$ cat src/rtl/game_tick_ctrl.sv
// rtl/game_tick_ctrl.sv - game frame/animation tick generator; GAME_SPEEDUP_EN adds the level speed ramp
module game_tick_ctrl #(
    parameter logic [31:0] BASE_PERIOD  = 32'd1_000_000,
    parameter logic [31:0] STEP         = 32'd50_000,
    parameter logic [31:0] MIN_PERIOD   = 32'd250_000,
    parameter logic [15:0] LEVEL_FRAMES = 16'd600
) (
    input  logic        clk,
    input  logic        rst_n,
    input  logic        start,
    input  logic        pause,
    input  logic        stop,
    output logic        frame_tick,
    output logic        anim_tick,
    output logic [3:0]  level,
    output logic [1:0]  state,
    output logic [31:0] period
);

    typedef enum logic [1:0] {
        ST_IDLE  = 2'b00,
        ST_RUN   = 2'b01,
        ST_PAUSE = 2'b10,
        ST_OVER  = 2'b11
    } state_t;

    state_t      st;
    logic [31:0] cnt;
    logic [2:0]  anim_cnt;

    // Only the highest-priority pulse on an edge is acted on.
    logic ev_stop;
    logic ev_pause;
    logic ev_start;
    assign ev_stop  = stop;
    assign ev_pause = pause & ~stop;
    assign ev_start = start & ~pause & ~stop;

    // cnt only moves while running with no stop/pause on the edge.
    logic run_edge;
    logic wrap;
    logic game_begin;
    assign run_edge   = (st == ST_RUN) && !stop && !pause;
    assign wrap       = run_edge && (cnt == period - 32'd1);
    assign game_begin = ((st == ST_IDLE) || (st == ST_OVER)) && ev_start;

    assign state = st;

    // Game state machine, frame counter and registered tick pulses.
    always_ff @(posedge clk or negedge rst_n) begin
        if (!rst_n) begin
            st         <= ST_IDLE;
            cnt        <= 32'd0;
            anim_cnt   <= 3'd0;
            frame_tick <= 1'b0;
            anim_tick  <= 1'b0;
        end else begin
            frame_tick <= 1'b0;
            anim_tick  <= 1'b0;
            case (st)
                ST_IDLE, ST_OVER: begin
                    cnt <= 32'd0;
                    if (ev_start) begin
                        st       <= ST_RUN;
                        anim_cnt <= 3'd0;
                    end
                end
                ST_RUN: begin
                    if (ev_stop) begin
                        st  <= ST_OVER;
                        cnt <= 32'd0;
                    end else if (ev_pause) begin
                        st <= ST_PAUSE;
                    end else if (wrap) begin
                        cnt        <= 32'd0;
                        frame_tick <= 1'b1;
                        anim_cnt   <= anim_cnt + 3'd1;
                        anim_tick  <= (anim_cnt == 3'd7);
                    end else begin
                        cnt <= cnt + 32'd1;
                    end
                end
                ST_PAUSE: begin
                    if (ev_stop) begin
                        st  <= ST_OVER;
                        cnt <= 32'd0;
                    end else if (ev_pause) begin
                        st <= ST_RUN;
                    end
                end
            endcase
        end
    end

`ifdef GAME_SPEEDUP_EN
    logic [15:0] frame_cnt;
    logic [31:0] next_period;

    // Period after a level-up: step down but never below MIN_PERIOD or through zero.
    always_comb begin
        next_period = MIN_PERIOD;
        if ((period >= STEP) && (period - STEP >= MIN_PERIOD)) begin
            next_period = period - STEP;
        end
    end

    // Level ramp: every LEVEL_FRAMES frames raise the level and shorten the period.
    always_ff @(posedge clk or negedge rst_n) begin
        if (!rst_n) begin
            frame_cnt <= 16'd0;
            level     <= 4'd0;
            period    <= BASE_PERIOD;
        end else if (game_begin) begin
            frame_cnt <= 16'd0;
            level     <= 4'd0;
            period    <= BASE_PERIOD;
        end else if (wrap) begin
            if (frame_cnt + 16'd1 == LEVEL_FRAMES) begin
                frame_cnt <= 16'd0;
                period    <= next_period;
                if (level != 4'd15) begin
                    level <= level + 4'd1;
                end
            end else begin
                frame_cnt <= frame_cnt + 16'd1;
            end
        end
    end
`else
    logic unused_begin;
    assign unused_begin = game_begin;
    assign level  = 4'd0;
    assign period = BASE_PERIOD;
`endif

endmodule

$ cat config.mk
export PLATFORM = ihp-sg13g2
export DESIGN_NAME = game_tick_ctrl
export DESIGN_NICKNAME = d
export VERILOG_FILES = /design/src/rtl/game_tick_ctrl.sv
export SDC_FILE = /design/constraint.sdc
export NUM_CORES = 1
export LEC_CHECK = 0
export ABC_AREA = 0
export BUFFER_PORTS_ARGS = -buffer_cell sg13g2_buf_2
export CORE_MARGIN = 35
export CORE_UTILIZATION = 31
export CTS_CLUSTER_SIZE = 5
export DETAILED_ROUTE_END_ITERATION = 7
export SYNTH_ARGS = -nofsm -noshare
export SYNTH_HDL_FRONTEND = slang
export SYNTH_SLANG_ARGS = --single-unit
$ cat constraint.sdc
create_clock -name clk -period 1.6 [get_ports clk]
set_clock_uncertainty 0.2 [all_clocks]
set_input_delay 0.08 -clock clk [delete_from_list [all_inputs] [get_ports clk]]
set_output_delay 0.08 -clock clk [all_outputs]
set_load 0.02 [all_outputs]
==> out/metrics.csv, run 1 <==
stage;metric;value;unit
pwr;internal power;1569;µW
detailed_routing;Routed WL;9.136;mm
pwr;switch share;0.1713;
detailed_routing;routed length on Metal3;4.463;mm
worst_setup_path;Crit Path Category;in -> reg;
clock_tree;total CTS buffers;9;
grt;initial antenna violation count;0;
floorplan;DIE AREA;35590;µm²
placed_design;IO buf count;8;
synth;YS warnings;1;
final_layout;multi-input logic area;1987;µm²
synth;Post-Syn Instances;301;
placed_design;Post-Place Cells;333;
floorplan;DIE HEIGHT;188.6;µm
grt;GRT Util Overall;0.03412;
floorplan;Core Area;13440;µm²
synth;Unique masters post-synth;31;
worst_setup_path;Setup crit end kind;flop;
floorplan;Top-Level Pins;45;
timing;final hold vios;0;
grt;vias in the first global route;2137;
final_layout;fraction of layout cells with a size suffix above 1;0.08427;
timing;fin crit period;1527;ps
clock_tree;H-tree depth;3;
timing;Final Setup Violations;0;
final_layout;final non-filler cell total;356;
timing;worst hold margin;18.25;ps
floorplan;well tap count;0;
pwr;Logic pwr share;0.072;
hold_path;worst hold start;stop;
timing;final setup margin;73.31;ps
pwr;Clock Power Share;0.225;
run;number of max-cap violations;0;
pwr;worst vdd ir;0.004014;V
detailed_routing;DRC viols;0;
pwr;switching power;324.5;µW
timing;Slew Viols, Final;0;
timing;max-fanout violation count;0;
worst_setup_path;RR Startpoint;cnt[3];
placed_design;post-place setup slack;47.59;ps
synth;post-synthesis sequential area ratio;0.4378;
final_layout;FF+latch area;1911;µm²
worst_setup_path;Worst setup SP type;input port;
worst_setup_path;Critical Path AT;1450;ps
pwr;Power Dens Cells;386.2;nW/µm²
grt;total congestion overflow;0;
timing;fmax;655.0;MHz
clock_tree;root buf cell;buf_4;
detailed_routing;DRC violation total after the first TritonRoute iteration;100;
floorplan;Initial Util;0.3246;
final_layout;synth-to-layout area growth;12.39;%
final_layout;fillcell total;880;
placed_design;HPWL Detailed;7.104;mm
detailed_routing;Routed Antenna Nets;0;
clock_tree;clk buf depth;2;
detailed_routing;DR vias;2142;
synth;Synth Register Bits;39;
clock_tree;TritonCTS clock tree;done;
final_layout;ANT cells;0;
hold_path;hold crit path type;in -> reg;
detailed_routing;Metal4 routed WL;181;µm
final_layout;Finished Cell Area;4904;µm²
timing;headroom to the max-slew limit;0.8756;
grt;largest net degree at the start of global routing;9;
timing;Final period util;0.9542;
floorplan;FP Rows;30;
detailed_routing;vias per cell;6.017;
detailed_routing;WL/cell;25.66;µm
pwr;Sequential Power Share;0.703;
clock_tree;CTS clk-pin slew, worst paths;40;ps
run_status;status;complete, no violations;
placed_design;Cell Area, Placed;4587;µm²
placed_design;RD Place Congestion;0.5211;
worst_setup_path;CP Max Fanout;7;
synth;Cell Area, Synth;4364;µm²
detailed_routing;wire length on Metal2;4.491;mm
final_layout;final net count;362;
floorplan;Die W;188.6;µm
clock_tree;clk sinks;39;
detailed_routing;Pre-Repair DR Iteration Count;4;
worst_setup_path;CP startpoint;pause;
pwr;LEAKAGE;0.5472;µW
grt;first-pass GRT wire length;13.85;mm
final_layout;final design utilization;0.3648;
synth;synthesized area per cell;14.50;µm²
worst_setup_path;Crit path required time;1520;ps
clock_tree;Clock Latency Late Sink;230;ps
timing;Slew @ Worst Pin;311.8;ps
-- cell type report --
cell class	count	share of cell area
Tie cell	36	0.05327
Clock buffer	9	0.02664
Multi-Input combinational cell	198	0.4051
Sequential cell	39	0.3896
Clock inverter	1	0.001110
Inverter	15	0.01665
Timing Repair Buffer	58	0.1077
-- critical path, cell delays in order --
cell,delay (ps)
dlygate4sd3_1,360
buf_2,110
nor2_1,50
dlygate4sd3_1,370
nand4_1,190
a21o_1,170
a21o_1,110
-- cell families (layout without fill, tap and decap cells) --
logic type                after synthesis  after routing  share of synthesized area
other                                   2             36                   0.003326
DFF                                    39             39                     0.4378
xor gates and xnor gates               13             13                    0.04324
muxes                                   1              1                   0.004158
AOI/OAI and AO/OA                      40             40                    0.08854
buffers and inverters                  62             83                     0.1035
and+or+nand+nor                       144            144                     0.3193
-- path summary, 6_finish.rpt --
| path | endpoint | cells after the start | slack, ps |
|---|---|---|---|
| max | anim_cnt[1] | 7 | 70 |
| min | cnt[27] | 3 | 20 |
| max reg2reg | anim_cnt[2] | 8 | 90 |
| min reg2reg | anim_tick | 2 | 90 |
| max in group asynchronous | cnt[1] | 4 | 570 |
| min in group asynchronous | cnt[21] | 2 | 220 |
-- what timing repair did --
action,in CTS,in global routing
hold buffers,8,0
endpoints found under the hold margin,7,0
setup buffers,0,5
endpoints found under the setup margin,0,24
gates resized for setup,0,2
-- state kept, by name, indices dropped and copies added, names as in the netlist --
register	cells
state	2
anim_cnt	3
cnt	32
frame_tick	1
anim_tick	1
-- per-layer routing --
layer | part of all wire | vias to the layer above | GRT usage
Metal1 | - | 1122 | -
Metal4 | 0.020 | 0 | 0
Metal3 | 0.49 | 40 | 0.06180
Metal2 | 0.49 | 980 | 0.07572
Metal5 | 0 | - | 0
-- synth_stat cells --
master,n,area (µm²)
buf_1,40,290.3
a21oi_1,15,136.1
nor4_1,6,65.32
buf_2,4,36.29
nor2_2,1,10.89
buf_4,3,43.55
or2_1,3,27.22
and2_1,7,63.50
nand4_1,26,283.0
nand3b_1,4,50.80
and3_1,7,88.91
and4_1,3,43.55
or3_1,6,76.20
or2_2,2,21.77
o21ai_1,17,154.2
nor2_1,26,188.7
nand2b_1,6,54.43
xnor2_1,4,58.06
nand2_1,18,130.6
inv_1,15,81.65
mux2_1,1,18.14
xor2_1,9,130.6
nor3_2,2,32.66
tielo,1,7.258
or4_1,2,29.03
a21o_1,5,63.50
nor3_1,7,63.50
tiehi,1,7.258
dfrbpq_1,39,1911
a22oi_1,3,32.55
nand3_1,18,163.3
-- cell usage in the layout (no fill, tap or decap), types with 4 or more instances in the layout --
cell	count
dfrbpq_1	39
buf_1	34
tielo	29
nand4_1	26
nor2_1	26
nand2_1	18
nand3_1	18
o21ai_1	17
inv_1	16
a21oi_1	15
buf_2	15
buf_4	10
xor2_1	9
dlygate4sd3_1	8
nor3_1	7
and3_1	7
and2_1	7
tiehi	7
nor4_1	6
nand2b_1	6
or3_1	6
a21o_1	5
nand3b_1	4
xnor2_1	4
-- per-stage QoR --
stage / power [µW] / TNS [ps]
after floorplan: 1440 / 0
after global placement: 1463 / 0
after detailed placement: 1464 / 0
after CTS: 1904 / 0
after global routing: 1966 / -7.872
final: 1894 / 0
-- power by group through the flow --
stage	sequential, µW	combinational, µW	clock, µW
finish	1330	137	426
global route	1330	155	481
CTS	1330	129	444
detailed placement	1350	117	0
global placement	1350	115	0
floorplan	1350	92.2	0
(Power assumes the default switching activity.)
==> run 2: changes to the inputs <==
- PLACE_DENSITY: unset -> 0.53
==> run 2 against run 1 <==
Routed wire length rose by 0.81%. Clock power rose by 2%. Final cell count fell by 0.84%. Power rose by 0.38%.
==> out/metrics.csv, run 2 (synthesis gave the netlist of run 1 again) <==
stage;metric;value;unit;change
final_layout;commonest cells after routing, fill and taps aside;dfrbpq_1 (39), tielo (29), buf_1 (29);;
pwr;LEAKAGE;0.5471;µW;about the same
final_layout;FF+latch area;1911;µm²;unchanged
timing;Final Setup Violations;0;;unchanged
worst_setup_path;Critical Path AT;1490;ps;+40 ps
pwr;Sequential Power Share;0.700;;-0.003
clock_tree;H-tree depth;3;;unchanged
pwr;Logic pwr share;0.072;;about the same
grt;first-pass GRT wire length;14.16;mm;+2.2%
pwr;switch share;0.1743;;+0.002920
floorplan;DIE AREA;35590;µm²;unchanged
detailed_routing;DRC viols;0;;unchanged
clock_tree;clk sinks;39;;unchanged
worst_setup_path;Crit Path Category;in -> reg;;
pwr;Clock Power Share;0.229;;+0.004
worst_setup_path;Setup crit end kind;flop;;
pwr;worst vdd ir;0.003263;V;-19%
hold_path;hold crit path type;reg -> reg;;
detailed_routing;Routed WL;9.210;mm;+0.81%
grt;largest net degree at the start of global routing;9;;unchanged
final_layout;fraction of layout cells with a size suffix above 1;0.1048;;+0.02055
floorplan;DIE HEIGHT;188.6;µm;unchanged
final_layout;commonest non-fill, non-tap cell in the layout;dfrbpq_1;;
worst_setup_path;slowest stage cell on the critical path;dlygate4sd3_1;;
timing;max-fanout violation count;0;;unchanged
timing;fmax;637.2;MHz;-2.7%
floorplan;Initial Util;0.3246;;unchanged
detailed_routing;DR vias;2068;;-3.5%
pwr;internal power;1569;µW;about the same
clock_tree;TritonCTS clock tree;done;;
placed_design;Cell Area, Placed;4600;µm²;+0.28%
floorplan;Top-Level Pins;45;;unchanged
worst_setup_path;Crit path required time;1520;ps;about the same
floorplan;Die W;188.6;µm;unchanged
worst_setup_path;Worst setup SP type;input port;;
clock_tree;root buf cell;buf_4;;
clock_tree;total CTS buffers;9;;unchanged
detailed_routing;WL/cell;26.09;µm;+1.7%
placed_design;HPWL Detailed;7.208;mm;+1.5%
pwr;switching power;331.3;µW;+2.1%
timing;fin crit period;1569;ps;+42.62 ps
final_layout;ANT cells;0;;unchanged
final_layout;largest register by flop count;cnt;;
clock_tree;clk buf depth;2;;unchanged
worst_setup_path;Crit path top cell by count;dlygate4sd3_1;;
detailed_routing;Routed Antenna Nets;0;;unchanged
final_layout;multi-input logic area;2009;µm²;+1.1%
timing;final hold vios;0;;unchanged
worst_setup_path;CP Max Fanout;7;;unchanged
timing;final setup TNS;0;ps;unchanged
timing;Slew @ Worst Pin;331.8;ps;+19.96 ps
timing;Final period util;0.9808;;+0.02663
worst_setup_path;worst-path cell chain;dlygate4sd3_1, buf_4, inv_2, nand2_1, dlygate4sd3_1, a22oi_1, dlygate4sd3_1;;
final_layout;Finished Cell Area;4932;µm²;+0.56%
pwr;Power Dens Cells;385.5;nW/µm²;-0.18%
final_layout;synth-to-layout area growth;13.01;%;
placed_design;RD Place Congestion;0.5175;;-0.69%
detailed_routing;vias per cell;5.858;;-2.6%
grt;initial antenna violation count;0;;unchanged
timing;Slew Viols, Final;0;;unchanged
grt;total congestion overflow;0;;unchanged
grt;GRT Util Overall;0.03501;;+0.0008853
placed_design;IO buf count;8;;unchanged
floorplan;well tap count;0;;unchanged
timing;RSZ-0062 raised after global routing;no;;
final_layout;fillcell total;878;;-0.23%
detailed_routing;Pre-Repair DR Iteration Count;4;;unchanged
final_layout;max reg flops;32;;unchanged
run_status;status;complete, no violations;;
worst_setup_path;crit-path max cell delay;380;ps;about the same
clock_tree;CTS clk-pin slew, worst paths;40;ps;about the same
floorplan;FP Rows;30;;unchanged
grt;vias in the first global route;2130;;-0.33%
detailed_routing;DRC violation total after the first TritonRoute iteration;71;;-29%
final_layout;final net count;359;;-0.83%
floorplan;Core Area;13440;µm²;unchanged
run;number of max-cap violations;0;;unchanged
clock_tree;Clock Latency Late Sink;230;ps;about the same
timing;headroom to the max-slew limit;0.8677;;-0.007961
run 2: changes by cell type in the layout (fill, tap and decap cells not counted), sizes merged:
| cell | before | now |
|---|---|---|
| buf | 59 | 57 |
| dlygate4sd3 | 8 | 7 |
run 2: final timing paths:
path | startpoint | endpoint | slack (ps) | cells past startpoint
setup / recovery | stop | state[0] | 30 | 7
hold / removal | anim_cnt[2] | anim_tick | 90 | 2
setup reg to reg | cnt[2] | cnt[17] | 80 | 8
hold reg to reg | anim_cnt[2] | anim_tick | 90 | 2
max in group asynchronous | rst_n | cnt[19] | 610 | 3
min in group asynchronous | rst_n | cnt[30] | 270 | 2
run 2: timing repair:
item	in CTS	in global routing
setup buffers	0	6
gates resized for setup	0	7
hold buffers	7	0
endpoints found under the setup margin	0	20
hold endpoints to repair	8	0
run 2: worst max-delay path, delay by kind of cell:
kind / cells / cell delay (ps)
AO/OA/AOI/OAI: 1 / 90
buffers and inverters: 5 / 1270
AND/OR/NAND/NOR: 1 / 40
run 2: metal layers:
layer | wire length [µm] | GRT usage | vias up
Metal2 | 4713 | 0.07802 | 937
Metal4 | 60 | 0 | 0
Metal5 | 0 | 0 | -
Metal3 | 4436 | 0.06314 | 17
Metal1 | - | - | 1114
run 2: layout make-up:
type | instances | share of cell area
clock buffers | 9 | 0.02649
clock inverters | 1 | 0.001104
inverters | 15 | 0.01692
multi-input cells | 198 | 0.4073
flip-flops and latches | 39 | 0.3874
tie cells | 36 | 0.05298
repair buffers | 55 | 0.1078
run 2: power by group through the flow:
stage | logic (µW) | registers (µW) | clock network (µW)
after CTS | 129 | 1330 | 450
after floorplan | 92.2 | 1350 | 0
final | 136 | 1330 | 435
after global placement | 119 | 1350 | 0
after global routing | 155 | 1330 | 487
after detailed placement | 118 | 1350 | 0
run 2: per-stage QoR:
stage	hold slack (ps)	power, µW	instances	setup slack, ps	utilization
2_1_floorplan	-22.99	1440	335	186.2	-
3_3_place_gp	82.50	1466	330	40.04	0.3421
3_5_place_dp	88.90	1465	330	23.36	0.3421
4_1_cts	100.5	1910	347	2.206	0.3607
5_1_grt	127.4	1972	353	1.842	0.3668
6_report	94.34	1901	353	30.70	0.3668
==> run 3: changes to the inputs <==
- ABC_AREA: 0 -> 1
- PLACE_DENSITY: 0.53 -> 0.54
- clock period: 1.6 -> 1.8 ns (I/O delays scaled with it)
==> run 3 against run 2 <==
Sequential power decreased by 7%. Area after synthesis decreased by 9.4%. Clock-buffer cell count unchanged. Non-clock buffer count increased by 2. Sequential cell count unchanged. Utilization about the same. Synthesized cell count decreased by 3.3%. Final cell count unchanged. Critical path type is now reg -> reg. Critical endpoint is now cnt[27]. Largest power group unchanged.
==> out/metrics.csv, run 3 <==
stage;metric;value;unit;change
synth;post-synthesis sequential area ratio;0.4830;;+0.04518
detailed_routing;Routed WL;7.970;mm;-13%
placed_design;post-place setup slack;51.14;ps;+27.78 ps
worst_setup_path;Setup crit end kind;flop;;
timing;RSZ-0062 raised after global routing;yes;;
clock_tree;Clock Latency Late Sink;220;ps;about the same
grt;GRT Util Overall;0.03160;;-0.003410
detailed_routing;WL/cell;22.58;µm;-13%
synth;YS warnings;1;;unchanged
final_layout;commonest non-fill, non-tap cell in the layout;inv_1;;
grt;total congestion overflow;0;;unchanged
floorplan;Die W;183.0;µm;-3.0%
synth;Synth Register Bits;39;;unchanged
floorplan;FP Rows;29;;-3.3%
clock_tree;CTS clk-pin slew, worst paths;40;ps;about the same
floorplan;well tap count;0;;unchanged
floorplan;Core Area;12370;µm²;-8.0%
hold_path;hold crit path type;in -> reg;;
pwr;Power Dens Cells;429.4;nW/µm²;+11%
pwr;Logic pwr share;0.171;;+0.099
timing;final hold vios;0;;unchanged
worst_setup_path;Crit path required time;1710;ps;+190 ps
synth;Cell Area, Synth;3955;µm²;-9.4%
placed_design;IO buf count;8;;unchanged
grt;first-pass GRT wire length;11.66;mm;-18%
timing;final setup margin;106.6;ps;+75.87 ps
detailed_routing;DRC viols;0;;unchanged
detailed_routing;DRC violation total after the first TritonRoute iteration;74;;+4.2%
detailed_routing;routed length on Metal3;3.776;mm;-15%
pwr;switching power;452.0;µW;+36%
timing;Final period util;0.9408;;
final_layout;final net count;359;;unchanged
pwr;worst vdd ir;0.004955;V;+52%
detailed_routing;Routed Antenna Nets;0;;unchanged
timing;worst hold margin;56.62;ps;-37.72 ps
placed_design;HPWL Detailed;6.245;mm;-13%
clock_tree;clk sinks;39;;unchanged
floorplan;Top-Level Pins;45;;unchanged
final_layout;largest register by flop count;cnt;;
run_status;status;complete, no violations;;
detailed_routing;vias per cell;5.275;;-10%
pwr;switch share;0.2318;;+0.05751
floorplan;Initial Util;0.3199;;-0.004679
synth;most common cell in the netlist;inv_1;;
synth;Post-Syn Instances;291;;-3.3%
pwr;internal power;1498;µW;-4.6%
pwr;LEAKAGE;0.4940;µW;-9.7%
clock_tree;root buf cell;buf_4;;
timing;fmax;590.5;MHz;
timing;max-fanout violation count;0;;unchanged
placed_design;RD Place Congestion;0.5228;;+1.0%
detailed_routing;Pre-Repair DR Iteration Count;4;;unchanged
synth;synthesized area per cell;13.59;µm²;-6.2%
final_layout;commonest cells after routing, fill and taps aside;inv_1 (44), buf_1 (43), nor2_1 (38);;
synth;Synth area leaders;dfrbpq_1 (48%), buf_1 (7.2%), nor2_1 (7.2%);;
detailed_routing;wire length on Metal2;4.017;mm;-15%
final_layout;fraction of layout cells with a size suffix above 1;0.1246;;+0.01983
timing;fin crit period;1693;ps;
pwr;Sequential Power Share;0.638;;-0.062
synth;Top FF cell, synth;dfrbpq_1;;
final_layout;max reg flops;32;;unchanged
detailed_routing;DR vias;1862;;-10%
timing;headroom to the max-slew limit;0.9057;;+0.03805
grt;vias in the first global route;1838;;-14%
timing;Slew Viols, Final;0;;unchanged
detailed_routing;Metal4 routed WL;176;µm;+190%
synth;top cells by count, synth;inv_1 (43), buf_1 (39), dfrbpq_1 (39), nor2_1 (39), nor3_1 (23);;
worst_setup_path;Worst setup SP type;flop;;
pwr;Clock Power Share;0.191;;-0.038
final_layout;ANT cells;0;;unchanged
grt;initial antenna violation count;0;;unchanged
synth;Synth top area share;0.4830;;+0.04518
floorplan;DIE AREA;33470;µm²;-5.9%
synth;Yosys top cell by area;dfrbpq_1;;
worst_setup_path;Critical Path AT;1600;ps;+110 ps
clock_tree;clk buf depth;2;;unchanged
clock_tree;total CTS buffers;9;;unchanged
synth;Unique masters post-synth;26;;-16%
worst_setup_path;CP Max Fanout;3;;-4
clock_tree;H-tree depth;3;;unchanged
final_layout;synth-to-layout area growth;14.82;%;
floorplan;DIE HEIGHT;183.0;µm;-3.0%
timing;Slew @ Worst Pin;236.4;ps;-95.41 ps
timing;Final Setup Violations;0;;unchanged
grt;largest net degree at the start of global routing;9;;unchanged
worst_setup_path;Crit Path Category;reg -> reg;;
run;number of max-cap violations;0;;unchanged
clock_tree;TritonCTS clock tree;done;;
[run 3: cell count changes after synthesis, moves of 5 or more]
cell,change
a21o_1,-5
nor2_1,+13
nor3_1,+16
nand3_1,-6
or3_1,-6
inv_1,+28
xor2_1,-9
and3_1,-6
nand4_1,-19
[run 3: cell families after synthesis]
| logic type | share of synthesized area |
|---|---|
| other cells | 0.003670 |
| xor+xnor | 0.003670 |
| buf+inv | 0.1326 |
| simple gates | 0.3023 |
| flops | 0.4830 |
| compound gates | 0.07477 |
[run 3: stage by stage]
step / instance area [µm²] / instances / setup TNS, ps / power [µW] / utilization
after floorplan: 4202 / 325 / 0 / 1479 / -
after global placement: 4155 / 316 / 0 / 1583 / 0.3360
after detailed placement: 4155 / 316 / 0 / 1584 / 0.3360
after CTS: 4340 / 329 / 0 / 1967 / 0.3510
after global routing: 4541 / 353 / -114.3 / 2052 / 0.3673
final: 4541 / 353 / 0 / 1950 / 0.3673
[run 3: final timing paths]
path	from	cells past startpoint	end	slack, ps
setup / recovery	cnt[11]	13	cnt[27]	110
hold / removal	pause	5	anim_cnt[2]	60
setup reg to reg	cnt[11]	13	cnt[27]	110
hold reg to reg	anim_cnt[1]	2	anim_cnt[1]	80
max in group asynchronous	rst_n	4	cnt[21]	700
min in group asynchronous	rst_n	2	cnt[8]	230
[run 3: power by group through the flow]
stage	sequential (µW)	combinational (µW)	clock [µW]
floorplan	1270	211	0
global placement	1260	325	0
detailed placement	1260	325	0
CTS	1240	331	392
global route	1250	384	422
finish	1240	334	372
[run 3: timing repair]
item | in CTS | in global routing
endpoints found under the setup margin | 0 | 7
setup buffers | 0 | 24
hold endpoints to repair | 6 | 0
hold buffers | 3 | 0
gates resized for setup | 0 | 9
[run 3: layout make-up]
| class | count | area [µm²] |
|---|---|---|
| Fill cell | 831 | 7824 |
| Sequential cell | 39 | 1921 |
| Multi-Input combinational cell | 167 | 1520 |
| Timing Repair Buffer | 57 | 460.9 |
| Tie cell | 36 | 261.3 |
| Inverter | 44 | 241.3 |
| Clock buffer | 9 | 130.6 |
| Clock inverter | 1 | 5.443 |
[run 3: critical path: stages, from the launching register on]
cell and delay (ps):
dfrbpq_2 200, inv_1 50, nor3_1 100, inv_1 60, nor3_2 90, nand2_2 90, nor2_2 80, nand2_2 70
nor2_2 60, nand3_1 130, buf_1 110, nand3b_1 160, o21ai_1 130, a21oi_1 40
[run 3: layer usage]
| metal | share of wire | GRT usage |
|---|---|---|
| Metal5 | 0 | 0 |
| Metal4 | 0.022 | 0 |
| Metal3 | 0.47 | 0.05890 |
| Metal2 | 0.50 | 0.06818 |
